--- src/rtl/logic_74hc191_driver_if.sv ---
// Control/status bus between the emulator sequencer and the 74HC191 stimulus driver.
interface logic_74hc191_driver_if #(
  parameter int unsigned CW = 8
);
  logic          START;
  logic          ABORT;
  logic          DIR;
  logic          PRESET_EN;
  logic [3:0]    PRESET;
  logic [CW-1:0] COUNT;
  logic          STOP_ON_TC;
  logic          BUSY;
  logic          DONE;
  logic          TC_SEEN;
  logic [CW-1:0] PULSES;

  modport master (
    output START, ABORT, DIR, PRESET_EN, PRESET, COUNT, STOP_ON_TC,
    input  BUSY, DONE, TC_SEEN, PULSES
  );

  modport slave (
    input  START, ABORT, DIR, PRESET_EN, PRESET, COUNT, STOP_ON_TC,
    output BUSY, DONE, TC_SEEN, PULSES
  );
endinterface

--- src/rtl/logic_74hc191_driver.sv ---
// Drives clock, direction, load and enable pins of an emulated 74HC191 with an
// optional parallel load followed by a burst of registered count pulses.
module logic_74hc191_driver #(
  parameter int unsigned HALF = 2,
  parameter int unsigned CW   = 8
) (
  input  logic                         CLK,
  input  logic                         nRST,
  logic_74hc191_driver_if.slave        ctrl,
  input  logic                         TC_IN,
  output logic                         CP_OUT,
  output logic                         nUD_OUT,
  output logic                         nPL_OUT,
  output logic                         nCE_OUT,
  output logic [3:0]                   D_OUT
);

  typedef enum logic [2:0] {
    IDLE,
    LOAD,
    SETUP,
    LOW,
    HIGH,
    FINISH
  } state_t;

  localparam logic [7:0] HALF_LAST = 8'(HALF - 1);

  state_t        state;
  state_t        stateNext;
  logic [7:0]    timer;
  logic          halfDone;
  logic          startAcc;
  logic          tcStop;

  logic [CW-1:0] capCount;
  logic          capStopOnTc;
  logic [CW-1:0] pulses;
  logic          tcSeen;
  logic          busy;
  logic          done;

  assign halfDone     = (timer == HALF_LAST);
  assign ctrl.BUSY    = busy;
  assign ctrl.DONE    = done;
  assign ctrl.TC_SEEN = tcSeen;
  assign ctrl.PULSES  = pulses;

  // ABORT overrides every transition; in IDLE it also suppresses START.
  always_comb begin
    stateNext = state;
    startAcc  = 1'b0;
    tcStop    = 1'b0;
    if (ctrl.ABORT && (state != IDLE)) begin
      stateNext = IDLE;
    end else begin
      case (state)
        IDLE: begin
          if (ctrl.START && !ctrl.ABORT) begin
            startAcc  = 1'b1;
            stateNext = ctrl.PRESET_EN ? LOAD : SETUP;
          end
        end
        LOAD: begin
          if (halfDone) stateNext = SETUP;
        end
        SETUP: begin
          if (halfDone) stateNext = (capCount == '0) ? FINISH : LOW;
        end
        LOW: begin
          if (halfDone) stateNext = HIGH;
        end
        HIGH: begin
          if (halfDone) begin
            if (capStopOnTc && TC_IN) begin
              tcStop    = 1'b1;
              stateNext = FINISH;
            end else if (pulses == capCount) begin
              stateNext = FINISH;
            end else begin
              stateNext = LOW;
            end
          end
        end
        FINISH: stateNext = IDLE;
        default: stateNext = IDLE;
      endcase
    end
  end

  always_ff @(posedge CLK or negedge nRST) begin
    if (!nRST) begin
      state <= IDLE;
      timer <= '0;
    end else begin
      state <= stateNext;
      if (stateNext != state) begin
        timer <= '0;
      end else if ((state != IDLE) && (state != FINISH)) begin
        timer <= timer + 8'd1;
      end
    end
  end

  // Pin outputs are decoded from the next state and registered, so each pin
  // changes exactly on the state-entry edge and never glitches.
  always_ff @(posedge CLK or negedge nRST) begin
    if (!nRST) begin
      CP_OUT      <= 1'b0;
      nUD_OUT     <= 1'b0;
      nPL_OUT     <= 1'b1;
      nCE_OUT     <= 1'b1;
      D_OUT       <= '0;
      busy        <= 1'b0;
      done        <= 1'b0;
      tcSeen      <= 1'b0;
      pulses      <= '0;
      capCount    <= '0;
      capStopOnTc <= 1'b0;
    end else begin
      CP_OUT  <= (stateNext == HIGH);
      nPL_OUT <= (stateNext != LOAD);
      nCE_OUT <= !((stateNext == SETUP) || (stateNext == LOW) || (stateNext == HIGH));
      busy    <= (stateNext != IDLE);
      done    <= (stateNext == FINISH);
      if (startAcc) begin
        capCount    <= ctrl.COUNT;
        capStopOnTc <= ctrl.STOP_ON_TC;
        nUD_OUT     <= ctrl.DIR;
        pulses      <= '0;
        tcSeen      <= 1'b0;
        if (ctrl.PRESET_EN) D_OUT <= ctrl.PRESET;
      end else begin
        if ((stateNext == HIGH) && (state != HIGH)) pulses <= pulses + CW'(1);
        if (tcStop) tcSeen <= 1'b1;
      end
    end
  end

endmodule

--- src/flat_wrapper.sv ---
// flat-port wrapper written by rule: the top's interface ports become plain ports
module logic_74hc191_driver_flat 
#(
  parameter int unsigned HALF = 2,
  parameter int unsigned CW   = 8
)
  (CLK, nRST, TC_IN, CP_OUT, nUD_OUT, nPL_OUT, nCE_OUT, D_OUT, ctrl_START, ctrl_ABORT, ctrl_DIR, ctrl_PRESET_EN, ctrl_PRESET, ctrl_COUNT, ctrl_STOP_ON_TC, ctrl_BUSY, ctrl_DONE, ctrl_TC_SEEN, ctrl_PULSES);
  logic_74hc191_driver_if #(.CW(CW)) ctrl_i ();
  input  logic CLK;
  input  logic nRST;
  input  logic TC_IN;
  output logic CP_OUT;
  output logic nUD_OUT;
  output logic nPL_OUT;
  output logic nCE_OUT;
  output logic [3:0] D_OUT;
  input wire logic [$bits(ctrl_i.START)-1:0] ctrl_START;
  input wire logic [$bits(ctrl_i.ABORT)-1:0] ctrl_ABORT;
  input wire logic [$bits(ctrl_i.DIR)-1:0] ctrl_DIR;
  input wire logic [$bits(ctrl_i.PRESET_EN)-1:0] ctrl_PRESET_EN;
  input wire logic [$bits(ctrl_i.PRESET)-1:0] ctrl_PRESET;
  input wire logic [$bits(ctrl_i.COUNT)-1:0] ctrl_COUNT;
  input wire logic [$bits(ctrl_i.STOP_ON_TC)-1:0] ctrl_STOP_ON_TC;
  output wire logic [$bits(ctrl_i.BUSY)-1:0] ctrl_BUSY;
  output wire logic [$bits(ctrl_i.DONE)-1:0] ctrl_DONE;
  output wire logic [$bits(ctrl_i.TC_SEEN)-1:0] ctrl_TC_SEEN;
  output wire logic [$bits(ctrl_i.PULSES)-1:0] ctrl_PULSES;
  assign ctrl_i.START = ctrl_START;
  assign ctrl_i.ABORT = ctrl_ABORT;
  assign ctrl_i.DIR = ctrl_DIR;
  assign ctrl_i.PRESET_EN = ctrl_PRESET_EN;
  assign ctrl_i.PRESET = ctrl_PRESET;
  assign ctrl_i.COUNT = ctrl_COUNT;
  assign ctrl_i.STOP_ON_TC = ctrl_STOP_ON_TC;
  assign ctrl_BUSY = ctrl_i.BUSY;
  assign ctrl_DONE = ctrl_i.DONE;
  assign ctrl_TC_SEEN = ctrl_i.TC_SEEN;
  assign ctrl_PULSES = ctrl_i.PULSES;
  logic_74hc191_driver #(.HALF(HALF), .CW(CW)) u_core (.CLK(CLK), .nRST(nRST), .ctrl(ctrl_i), .TC_IN(TC_IN), .CP_OUT(CP_OUT), .nUD_OUT(nUD_OUT), .nPL_OUT(nPL_OUT), .nCE_OUT(nCE_OUT), .D_OUT(D_OUT));
endmodule
--- config.mk ---
export PLATFORM = asap7
export DESIGN_NAME = logic_74hc191_driver_flat
export DESIGN_NICKNAME = d
export VERILOG_FILES = /design/src/rtl/logic_74hc191_driver_if.sv /design/src/rtl/logic_74hc191_driver.sv /design/src/flat_wrapper.sv
export SDC_FILE = /design/constraint.sdc
export NUM_CORES = 1
export LEC_CHECK = 0
export BUFFER_PORTS_ARGS = -buffer_cell BUFx4_ASAP7_75t_R
export CAP_MARGIN = 15
export CORE_ASPECT_RATIO = 2
export CORE_MARGIN = 1
export CORE_UTILIZATION = 51
export CORNER = BC
export DETAILED_ROUTE_END_ITERATION = 12
export PLACE_DENSITY = 0.78
export SYNTH_ARGS = -nofsm -noshare
export SYNTH_HDL_FRONTEND = slang
export SYNTH_SLANG_ARGS = --single-unit
export TNS_END_PERCENT = 30
--- constraint.sdc ---
# times in ps, capacitances in fF
create_clock -name CLK -period 240 [get_ports CLK]
set_input_delay 12 -clock CLK [delete_from_list [all_inputs] [get_ports CLK]]
set_output_delay 12 -clock CLK [all_outputs]
set_load 5 [all_outputs]
-- After elaboration in Yosys (flattened, before gate mapping)
Index checks and enable logic that the tools add are counted.
- output and inout port bits: 19
- register bits: 39
- bits of input ports: 20
- logic and storage cells: 70
- eq/ne operators: 14
- multiplexer cells: 24
- $add $sub $neg: 2
- reductions and logical operators: 17
- operators by type and width (kind ; count):
    $mux 8 ; 4
    $mux 3 ; 9
    $add 8x1->8 const B ; 2
    $pmux 3 s5 ; 1
    $eq 3x2->1 const B ; 4
    $eq 3x3->1 const B ; 3
    $mux 1 ; 9
    $eq 8x1->1 const B ; 1
    $eq 8x8->1 ; 1
    $logic_not 8->1 ; 1
    $ne 3x3->1 const B ; 2
    $reduce_bool 2->1 ; 3
    $reduce_bool 3->1 ; 2
    $logic_and 1x1->1 ; 5
    $eq 3x1->1 const B ; 1
    $logic_not 3->1 ; 1
    $ne 3x1->1 const B ; 1
    $ne 3x3->1 ; 1
    $logic_not 1->1 ; 2
    $logic_or 1x1->1 ; 2
    $mux 2 ; 1
    $reduce_and 2->1 ; 1

-- Depth between registers and ports, before layout
Gate-level depths: netlist of run 1.
- word-level depth: 10
- mapped depth: 9
- mapped depth without buffers: 8

-- Least setup slack after synthesis of run 1
No wires, ideal clock.
- path type: reg2reg
- start point: register u_core.timer[4]
- end point: register u_core.timer[3]
- slack: -18.2 ps
- path buffers: 1
- clock period less this slack: 258.2 ps
- cell stages (with the launch flop): 9
- setup time: 15.0 ps
- required time: 225.0 ps
- arrival time: 243.3 ps
- cell sequence: DFFASRHQNx1 > AND4x1 > AND5x2 > XNOR2x2 > AO221x1 > OA21x2 > BUFx6f > XNOR2x2 > AND4x1
- longest elaborated chain between the ends: 6
- elaborated cells between the ends (all ways): 10
- those cells by class: 2 x eq/ne; 7 x mux; 1 x reduce/logical
- RTL lines (element ; RTL line ; source):
    start: declaration ; logic_74hc191_driver.sv:31 ; logic [7:0] timer;
    start signal: assignment ; logic_74hc191_driver.sv:100 ; timer <= timer + 8'd1;
    $eq 8x1->1 * ; logic_74hc191_driver.sv:43 ; assign halfDone = (timer == HALF_LAST);
    $mux 3, on equally long branches ; - ;
    $pmux 3 s5 * ; logic_74hc191_driver.sv:57 ; case (state)
    $mux 3 * ; logic_74hc191_driver.sv:54 ; if (ctrl.ABORT && (state != IDLE)) begin
    named net u_core.stateNext[1] ; logic_74hc191_driver.sv:30 ; state_t stateNext;
    $ne 3x3->1 * ; logic_74hc191_driver.sv:97 ; if (stateNext != state) begin
    $mux 8 / $reduce_bool 2->1 (equally long branches) ; - ;
The timed path passes the listed nets; every way through them passes the cells marked *.
A chain may end at the register's enable or synchronous reset.

-- Worst setup path after layout of run 1
- start point: register u_core.timer[5]
- end point: register u_core.timer[3]
- longest elaborated chain between the ends: 6
- elaborated cells between the ends (all ways): 10
- those cells by class: 2 x eq/ne; 7 x mux; 1 x reduce/logical
- RTL lines (element ; RTL line):
    $eq 8x1->1 * ; logic_74hc191_driver.sv:43
    $mux 3, on equally long branches ; -
    $pmux 3 s5 * ; logic_74hc191_driver.sv:57
    $mux 3 * ; logic_74hc191_driver.sv:54
    $ne 3x3->1 * ; logic_74hc191_driver.sv:97
    $mux 8 / $reduce_bool 2->1 (equally long branches) ; -
Every way passes the cells marked *; elsewhere a longest branch is shown, timed or not.

==> results.yml, run 1 <==
run_status:
  status: "complete, but fails checks"
  violations: "setup timing"
layout:
  final_nets: 372
  drive_gt1_frac: 0.479
  final_core_util: 0.767
  num-fill-cells: 295
  syn_to_final_growth_pct: 44.8
  multiInputGateArea_um2: 15.2
  final_cell_mix: "BUFx4 (43), DFFASRHQNx1 (39), TIEHIx1 (39)"
  diodes: 0
  final_common_cell: "BUFx4"
  layout.cells.non_filler: 433
  seqCellArea_um2: 14.8
timing:
  fin_crit_ps: 241
  setup_viol: 1
  max-slew-margin-rel: 0.547
  tightest_slew_ps: 145
  fin_crit_sh: 1.00
  fmax_mhz: 4150
  fin_ws_ps: -0.708
  maxSlewViolCount: 0
  fin_setup_tns_ps: -0.708
  skew_ps: 2.66
  rsz0062_at_grt: "yes"
  hold_violations: 0
floorplan:
  core_um2: 59.5
  die_h_um: 13.1
  initial_core_util: 0.529
  rows: 40
  dieArea_um2: 99.1
  ios: 39
  die_w_um: 7.56
synth:
  yosysWarnings: 1
  syn_area_per_cell_um2: 0.152
  synth-xor-area-share: 0.0866
  synth_compound_area_frac: 0.137
  synth-main-ff-cell: "DFFASRHQNx1"
  syn_area_um2: 31.5
  synth_comb_area_leader: "simple AND/OR/NAND/NOR gates"
  ys_seq_area_frac: 0.469
  synthCells: 207
  synth_fa_ha_area_frac: 0
  ys_seq_elements: 39
  yosys.area_share.simple: 0.246
  yosysUniqueCellTypes: 34
  synth_top_area_share: 0.469
  synth_area_leaders: "DFFASRHQNx1 (47%), XOR2x2 (5.6%), AO21x1 (5.0%)"
  async_reset_ff_frac: 1.00
  synth_top_area_cell: "DFFASRHQNx1"
placed_design:
  dp_hpwl_um: 508
  pre_cts_slack_ps: -2.83
  io_buffers: 38
  placed_cells: 391
  gp_congestion: 0.546
detailed_routing:
  via_per_inst: 5.58
  drt-total-wl_um: 699
  vias: 2416
  wl_per_cell_um: 1.61
  drt-initial-drc-count: 52
  dr.pass1.iters: 2
  drtAntennaViolNets: 0
  drc: 0
power_and_ir_drop:
  power.net_switching_uw: 415
  ir_worst_vdd_uv: 16900
  pwr-share-seq: 0.303
  power.density_nw_per_um2: 24700
  p_sw_frac: 0.368
  p_leak_uw: 0.0258
  combinationalPowerShare: 0.536
  power.internal_uw: 712
  p_clk_frac: 0.161
grt:
  track_usage: 0.0895
  grt_max_degree: 38
  overflow: 0
  grt_pass1_wl_um: 1140
  grt_pass1_vias: 2479
clock_network:
  insertion_delay_ps: 43
  cts_made_buffers: 5
  cts.path.max_buffers: 2
  cts_tree: "built"
  cts_root_buffer: "BUFx4"
  clkSlewWorstSetupHoldPaths_ps: 19
  htreeDepth: 2
  cts.sinks: 39
worst_setup_path:
  cp_top_family: "simple AND/OR/NAND/NOR gates"
  worstPathRequired_ps: 269
  crit_type: "reg -> reg"
  cpMostUsedCell: "AND4x1"
  critPathMaxFanout: 8
  max_stage_delay_ps: 44
  path_cells: "AND4x1 > AND5x2 > BUFx3 > NAND2x1 > AO221x1 > OA21x2 > XNOR2x2 > AND4x1"
  crit_buf_inv: 1
  cp_data_arrival_time_ps: 270
  end_kind: "register"
  cpMaxStageDelayCell: "DFFASRHQNx1"
  cp-start-kind: "register"
flow_run:
  cap_violations: 0
worst_hold_path:
  hp-class: "in -> reg"
==> path summary, 6_finish.rpt <==
path                                                    to                        start  depth (start not counted)  slack [ps]
max                            u_core.timer[3]$_DFFE_PN0P_  u_core.timer[5]$_DFFE_PN0P_                          8        -0.7
min                        u_core.ctrl.TC_SEEN$_DFFE_PN0P_                        TC_IN                          3           4
max reg2reg                    u_core.timer[3]$_DFFE_PN0P_  u_core.timer[5]$_DFFE_PN0P_                          8        -0.7
min reg2reg                     u_core.nUD_OUT$_DFFE_PN0P_   u_core.nUD_OUT$_DFFE_PN0P_                          2          48
max in group asynchronous      u_core.timer[7]$_DFFE_PN0P_                         nRST                          5         167
min in group asynchronous         u_core.nCE_OUT$_DFF_PN1_                         nRST                          5          13
==> worst min-delay path, stage by stage <==
cell	delay (ps)
BUFx4	16
AND5x1	16
OA21x2	16
==> metal layers <==
layer  track usage  vias to the layer above  wire, um
M1               -                      946         -
M2           0.143                     1318       196
M3           0.212                      115       418
M4          0.0256                       37        39
M5          0.0485                        0        44
M6               0                        0         0
M7               0                        -         0
==> sequential cells by signal (all words and copies together), names as in the netlist <==
signal	cells
u_core.CP_OUT	1
u_core.ctrl.TC_SEEN	1
u_core.ctrl.DONE	1
u_core.capCount	8
u_core.nCE_OUT	1
u_core.capStopOnTc	1
u_core.nUD_OUT	1
u_core.ctrl.PULSES	8
u_core.state	3
u_core.timer	8
u_core.D_OUT	4
u_core.ctrl.BUSY	1
u_core.nPL_OUT	1
==> cells in the mapped netlist (all sizes together) (6+ instances only) <==
master / instances
XOR2: 11
AND4: 8
XNOR2: 6
AO21: 18
BUF: 6
DFFASRHQN: 39
OA21: 7
NOR2: 15
OR3: 6
INV: 29
AND3: 12
AND2: 11
NAND2: 10
==> cell families after synthesis <==
family,count (synthesis)
other,1
DFF,39
and+or+nand+nor,76
AOI/OAI and AO/OA,39
buffers and inverters,35
xor gates and xnor gates,17
==> stage by stage <==
step / hold slack, ps / power (uW) / cell area (um2)
after floorplan: -13.8 / 766 / 33.2
after global placement: 26.9 / 925 / 41.8
after detailed placement: 27.0 / 930 / 41.8
after CTS: 4.08 / 1130 / 45.5
after global routing: 3.18 / 1160 / 45.6
final: 3.82 / 1130 / 45.6
==> timing repair <==
action | in CTS | in global routing
hold endpoints to repair | 53 | 0
resized for setup | 1 | 3
endpoints found under the setup margin | 6 | 13
hold buffers | 31 | 0
cloned | 1 | 0
setup buffers | 2 | 0
pin swaps | 0 | 8
==> power by group through the flow <==
stage	Clock (uW)	Sequential (uW)	Combinational [uW]
floorplan	0	350	416
global placement	0	347	578
detailed placement	0	348	582
CTS	183	343	601
global route	188	346	626
finish	182	341	604
==> layout make-up <==
cell class,count,share of cell area
tap,80,0.0512
clock inverter,1,0.00160
multi-input combinational,133,0.332
tie,39,0.0374
timing repair buffer,105,0.205
clock buffer,7,0.0201
sequential,39,0.324
inverter,29,0.0281
Note: power is estimated with default switching activity, not from simulation.
==> run 2: changes to the inputs <==
--- a/config.mk
+++ b/config.mk
@@ -12,6 +12,8 @@
 export CORE_UTILIZATION = 51
 export CORNER = BC
+export CTS_BUF_LIST = BUFx16f_ASAP7_75t_R
 export DETAILED_ROUTE_END_ITERATION = 12
 export PLACE_DENSITY = 0.78
+export RECOVER_POWER = 50
 export SYNTH_ARGS = -nofsm -noshare
 export SYNTH_HDL_FRONTEND = slang
==> constraint.sdc (replaced) <==
# times in ps, capacitances in fF
create_clock -name CLK -period 240 [get_ports CLK]
set_input_delay 12 -clock CLK [delete_from_list [all_inputs] [get_ports CLK]]
set_output_delay 12 -clock CLK [all_outputs]
set_load 10 [all_outputs]
==> run 2 against run 1 <==
The flow still finishes with violations (setup timing). Routed wire length is 5.2% lower. Hold slack better by 5.6 ps. Global-route usage is 0.44 points lower. Worst setup slack better by 0.24 ps. Total power is 15% higher. Sequential power hardly changed. Die area stayed put. Clock power is 63% higher. Critical path depth is 1 lower. Clock-buffer cell count is 2 lower.
==> results.yml, run 2 (synthesis results as in run 1) <==
layout:
  layout.cells.non_filler: 416
  final_nets: 355
  num-fill-cells: 309
  drive_gt1_frac: 0.446
  final_cell_mix: "DFFASRHQNx1 (39), TIEHIx1 (39), BUFx4 (36)"
  syn_to_final_growth_pct: 43.1
  diodes: 0
detailed_routing:
  wl_per_cell_um: 1.59
  drtAntennaViolNets: 0
  vias: 2309
  via_per_inst: 5.55
  drc: 0
  drt-initial-drc-count: 58
  drt-total-wl_um: 663
  dr.pass1.iters: 2
grt:
  grt_pass1_vias: 2421
  grt_pass1_wl_um: 1090
  grt_max_degree: 40
  overflow: 0
  track_usage: 0.0851
worst_setup_path:
  cp_data_arrival_time_ps: 257
  startpoint: "u_core.timer[5]$_DFFE_PN0P_"
  r2r.worst_path.cells: 7
  worstPathRequired_ps: 257
  critPathMaxFanout: 8
  rr_startpoint: "u_core.timer[5]$_DFFE_PN0P_"
  critical_path.endpoint: "u_core.timer[3]$_DFFE_PN0P_"
  r2r_slack_ps: -0.5
  end_kind: "register"
  timing.rr.end: "u_core.timer[3]$_DFFE_PN0P_"
  cp-start-kind: "register"
  crit_type: "reg -> reg"
clock_network:
  cts_tree: "built"
  cts.path.max_buffers: 2
  clkSlewWorstSetupHoldPaths_ps: 8
  cts_root_buffer: "BUFx16f"
  cts_made_buffers: 5
  insertion_delay_ps: 32
  cts.sinks: 39
  htreeDepth: 2
timing:
  maxSlewViolCount: 0
  max-slew-margin-rel: 0.558
  setup_viol: 1
  tightest_slew_ps: 142
  fmax_mhz: 4160
  skew_ps: 2.28
  fin_crit_ps: 240
  hold_violations: 0
  hold_slack_ps: 9.43
  fin_crit_sh: 1.00
  rsz0062_at_grt: "yes"
  fin_ws_ps: -0.466
placed_design:
  io_buffers: 38
  placed_cells: 391
  dp_hpwl_um: 508
  gp_congestion: 0.546
floorplan:
  die_w_um: 7.56
  ios: 39
  die_h_um: 13.1
  initial_core_util: 0.529
  dieArea_um2: 99.1
  core_um2: 59.5
  rows: 40
run_status:
  violations: "setup timing"
  status: "complete, but fails checks"
power_and_ir_drop:
  p_leak_uw: 0.0259
  power.density_nw_per_um2: 28700
  total_power_uw: 1290
  ir_worst_vdd_uv: 21100
flow_run:
  cap_violations: 0
worst_hold_path:
  hp-class: "in -> async"
-- run 2: power breakdown --
part           switching (uW)  internal, uW  leakage [uW]
logic                     330           324        0.0199
clock network             103           194       0.00174
registers                51.2           293       0.00419
total                     484           811        0.0259
-- run 2: worst max-delay path: stages, from the launching register on --
cell         delay [ps]
DFFASRHQNx1          42
AND4x1               26
AND5x2               32
XNOR2x2              29
AO221x1              23
OA21x2               19
XNOR2x2              28
AND4x1               25
-- run 2: worst min-delay path by stage --
stage | end | cells after the start | slack [ps] | from
3_5_place_dp | u_core.ctrl.PULSES[0]$_DFFE_PN0P_ | 1 | 27 | nRST
5_1_grt | u_core.capCount[3]$_DFFE_PN0P_ | 3 | 8 | ctrl_COUNT[3]
2_1_floorplan | u_core.nCE_OUT$_DFF_PN1_ | 0 | -14 | nRST
4_1_cts | u_core.ctrl.PULSES[0]$_DFFE_PN0P_ | 2 | 5 | nRST
6_report | u_core.ctrl.PULSES[0]$_DFFE_PN0P_ | 2 | 9 | nRST
3_3_place_gp | u_core.ctrl.PULSES[1]$_DFFE_PN0P_ | 1 | 27 | nRST
-- run 2: stage by stage --
stage                     setup WS, ps  utilization  cell area, um2  setup TNS [ps]
after detailed placement         -2.83        0.703            41.8           -4.16
after global placement          -0.751        0.703            41.8          -0.751
after floorplan                  -11.3            -            33.2            -126
after global routing             -4.47        0.758            45.1           -24.0
final                           -0.466        0.758            45.1          -0.466
after CTS                        0.815        0.756            45.0               0
-- run 2: what timing repair did --
action,CTS,global route
resized for setup,1,2
hold buffers,13,0
setup endpoints to repair,6,13
hold endpoints to repair,49,0
gates cloned,1,0
pin swaps,0,7
setup buffers,2,1
-- run 2: cell type report --
type / instances / area [um2] / share of cell area
clock buffers: 5 / 1.60 / 0.0356
clock inverters: 3 / 0.190 / 0.00421
inverters: 29 / 1.28 / 0.0285
multi-input cells: 133 / 15.0 / 0.334
flip-flops and latches: 39 / 14.8 / 0.328
well taps: 80 / 2.33 / 0.0518
tie cells: 39 / 1.71 / 0.0379
repair buffers: 88 / 8.12 / 0.180
-- run 2: per-layer routing --
metal	GRT usage	wire length, um	vias to the layer above
M5	0.0505	49	0
M1	-	-	912
M7	0	0	-
M6	0	0	0
M3	0.196	393	112
M2	0.137	181	1246
M4	0.0264	38	39
==> run 3: changes to the inputs <==
Settings changed: PLACE_DENSITY 0.78 to 0.85, REMOVE_ABC_BUFFERS set to 1.
==> run 3 against run 2 <==
The run now ends clean. Final area grew 0.39%. Hold slack gained 1.2 ps. Register-to-register slack is essentially flat. Sequential share of layout area shrank 0.13 points. Sequential power is essentially flat. Largest cell class unchanged.
==> results.yml, run 3 (synthesis results as in run 1) <==
detailed_routing:
  top_layer: "M5"
  drt-initial-drc-count: 49
  vias: 2393
  via_per_inst: 5.74
  route.m3.wl_um: 427
  wl_m4_um: 41
  dr.pass1.iters: 3
  wl_m2_um: 180
  drc: 0
  drtAntennaViolNets: 0
  drt-total-wl_um: 695
  wl_per_cell_um: 1.67
worst_setup_path:
  cp-start-kind: "register"
  r2r.worst_path.cells: 8
  critPathMaxFanout: 8
  crit_type: "reg -> reg"
  worstPathRequired_ps: 257
  end_kind: "register"
  r2r_slack_ps: 0.09
  cp_data_arrival_time_ps: 257
timing:
  max-slew-margin-rel: 0.600
  tightest_slew_ps: 128
  fin_ws_ps: 0.0867
  setup_viol: 0
  skew_ps: 2.19
  maxSlewViolCount: 0
  fin_crit_ps: 240
  hold_slack_ps: 10.6
  rsz0062_at_grt: "yes"
  fin_crit_sh: 1.00
  hold_violations: 0
  fmax_mhz: 4170
layout:
  fin_area_um2: 45.2
  syn_to_final_growth_pct: 43.7
  num-fill-cells: 267
  seqCellArea_um2: 14.8
  final_cell_mix: "DFFASRHQNx1 (39), TIEHIx1 (39), BUFx4 (36), BUFx3 (36), INVx1 (28)"
  multiInputGateArea_um2: 15.1
  drive_gt1_frac: 0.454
  layout.cells.non_filler: 417
  final_nets: 356
  diodes: 0
clock_network:
  clkSlewWorstSetupHoldPaths_ps: 9
  cts.sinks: 39
  cts.path.max_buffers: 2
  insertion_delay_ps: 32
  cts_made_buffers: 5
  cts_root_buffer: "BUFx16f"
  htreeDepth: 2
  cts_tree: "built"
floorplan:
  rows: 40
  dieArea_um2: 99.1
  die_h_um: 13.1
  ios: 39
  die_w_um: 7.56
  initial_core_util: 0.529
  core_um2: 59.5
power_and_ir_drop:
  p_leak_uw: 0.0263
  pwr-share-seq: 0.264
  p_clk_frac: 0.235
  ir_worst_vdd_uv: 21700
  power.net_switching_uw: 494
  power.density_nw_per_um2: 28700
  combinationalPowerShare: 0.501
  total_power_uw: 1300
  power.internal_uw: 804
  p_sw_frac: 0.381
worst_hold_path:
  worstHoldPathCells: 3
  hp-class: "in -> reg"
placed_design:
  gp_congestion: 0.533
  dp_hpwl_um: 539
  pre_cts_slack_ps: -0.0233
  placed_cells: 392
  io_buffers: 38
  dpl_cell_area_um2: 41.9
run_status:
  status: "completed"
grt:
  overflow: 0
  grt_max_degree: 40
  grt_pass1_vias: 2457
  track_usage: 0.0860
  grt_pass1_wl_um: 1090
flow_run:
  cap_violations: 0
## run 3: cell types whose count changed in the layout (fill, tap and decap cells not counted)
cell	change
AND4x2	-1
OR3x2	+2
AND4x1	+1
NAND2x2	+1
BUFx4f	+1
BUFx6f	-1
INVx4	+2
INVx2	-1
INVx3	-1
OR3x1	-2
BUFx3	+1
NAND2x1	-1
## run 3: critical path, stage by stage, from the launching register on
cell,delay [ps]
DFFASRHQNx1,46
AND4x1,24
AND5x1,33
BUFx3,15
NAND2x1,8
AO221x1,25
OA21x2,20
XNOR2x2,28
AND4x1,24
## run 3: power groups by stage
stage | combinational, uW | clock [uW] | sequential, uW
2_1_floorplan | 443 | 0 | 357
3_3_place_gp | 624 | 0 | 345
3_5_place_dp | 631 | 0 | 346
5_1_grt | 673 | 315 | 347
4_1_cts | 641 | 307 | 344
6_report | 650 | 305 | 343
## run 3: per-layer routing
metal | vias to the layer above | GRT usage
M6 | 0 | 0
M7 | - | 0
M5 | 0 | 0.0421
M3 | 147 | 0.217
M4 | 41 | 0.0231
M2 | 1291 | 0.126
M1 | 914 | -
## run 3: worst paths after layout
| kind | startpoint | to |
|---|---|---|
| worst max register to register | u_core.capCount[7]$_DFFE_PN0P_ | u_core.timer[5]$_DFFE_PN0P_ |
| worst max-delay path | u_core.capCount[7]$_DFFE_PN0P_ | u_core.timer[5]$_DFFE_PN0P_ |
| min in group asynchronous | nRST | u_core.D_OUT[2]$_DFFE_PN0P_ |
| max in group asynchronous | nRST | u_core.nCE_OUT$_DFF_PN1_ |
| worst min register to register | u_core.ctrl.TC_SEEN$_DFFE_PN0P_ | u_core.ctrl.TC_SEEN$_DFFE_PN0P_ |
| worst min-delay path | ctrl_COUNT[6] | u_core.capCount[6]$_DFFE_PN0P_ |
## run 3: stage by stage
stage,util,TNS (ps)
after global routing,0.761,-15.8
after CTS,0.751,-0.0542
after floorplan,-,-193
after global placement,0.704,0
final,0.761,0
after detailed placement,0.704,-0.0233
## run 3: timing repair
item / in CTS / in global routing
setup endpoints to repair: 11 / 11
gates resized for setup: 2 / 3
hold endpoints to repair: 48 / 1
cloned: 0 / 1
setup buffers: 0 / 3
pin swaps: 4 / 2
hold buffers: 12 / 1
## run 3: cell type report
cell class / count / area share
Clock inverter: 3 / 0.00516
Inverter: 29 / 0.0284
Timing Repair Buffer: 89 / 0.181
Sequential cell: 39 / 0.327
Tap cell: 80 / 0.0516
Multi-Input combinational cell: 133 / 0.334
Clock buffer: 5 / 0.0354
Tie cell: 39 / 0.0377
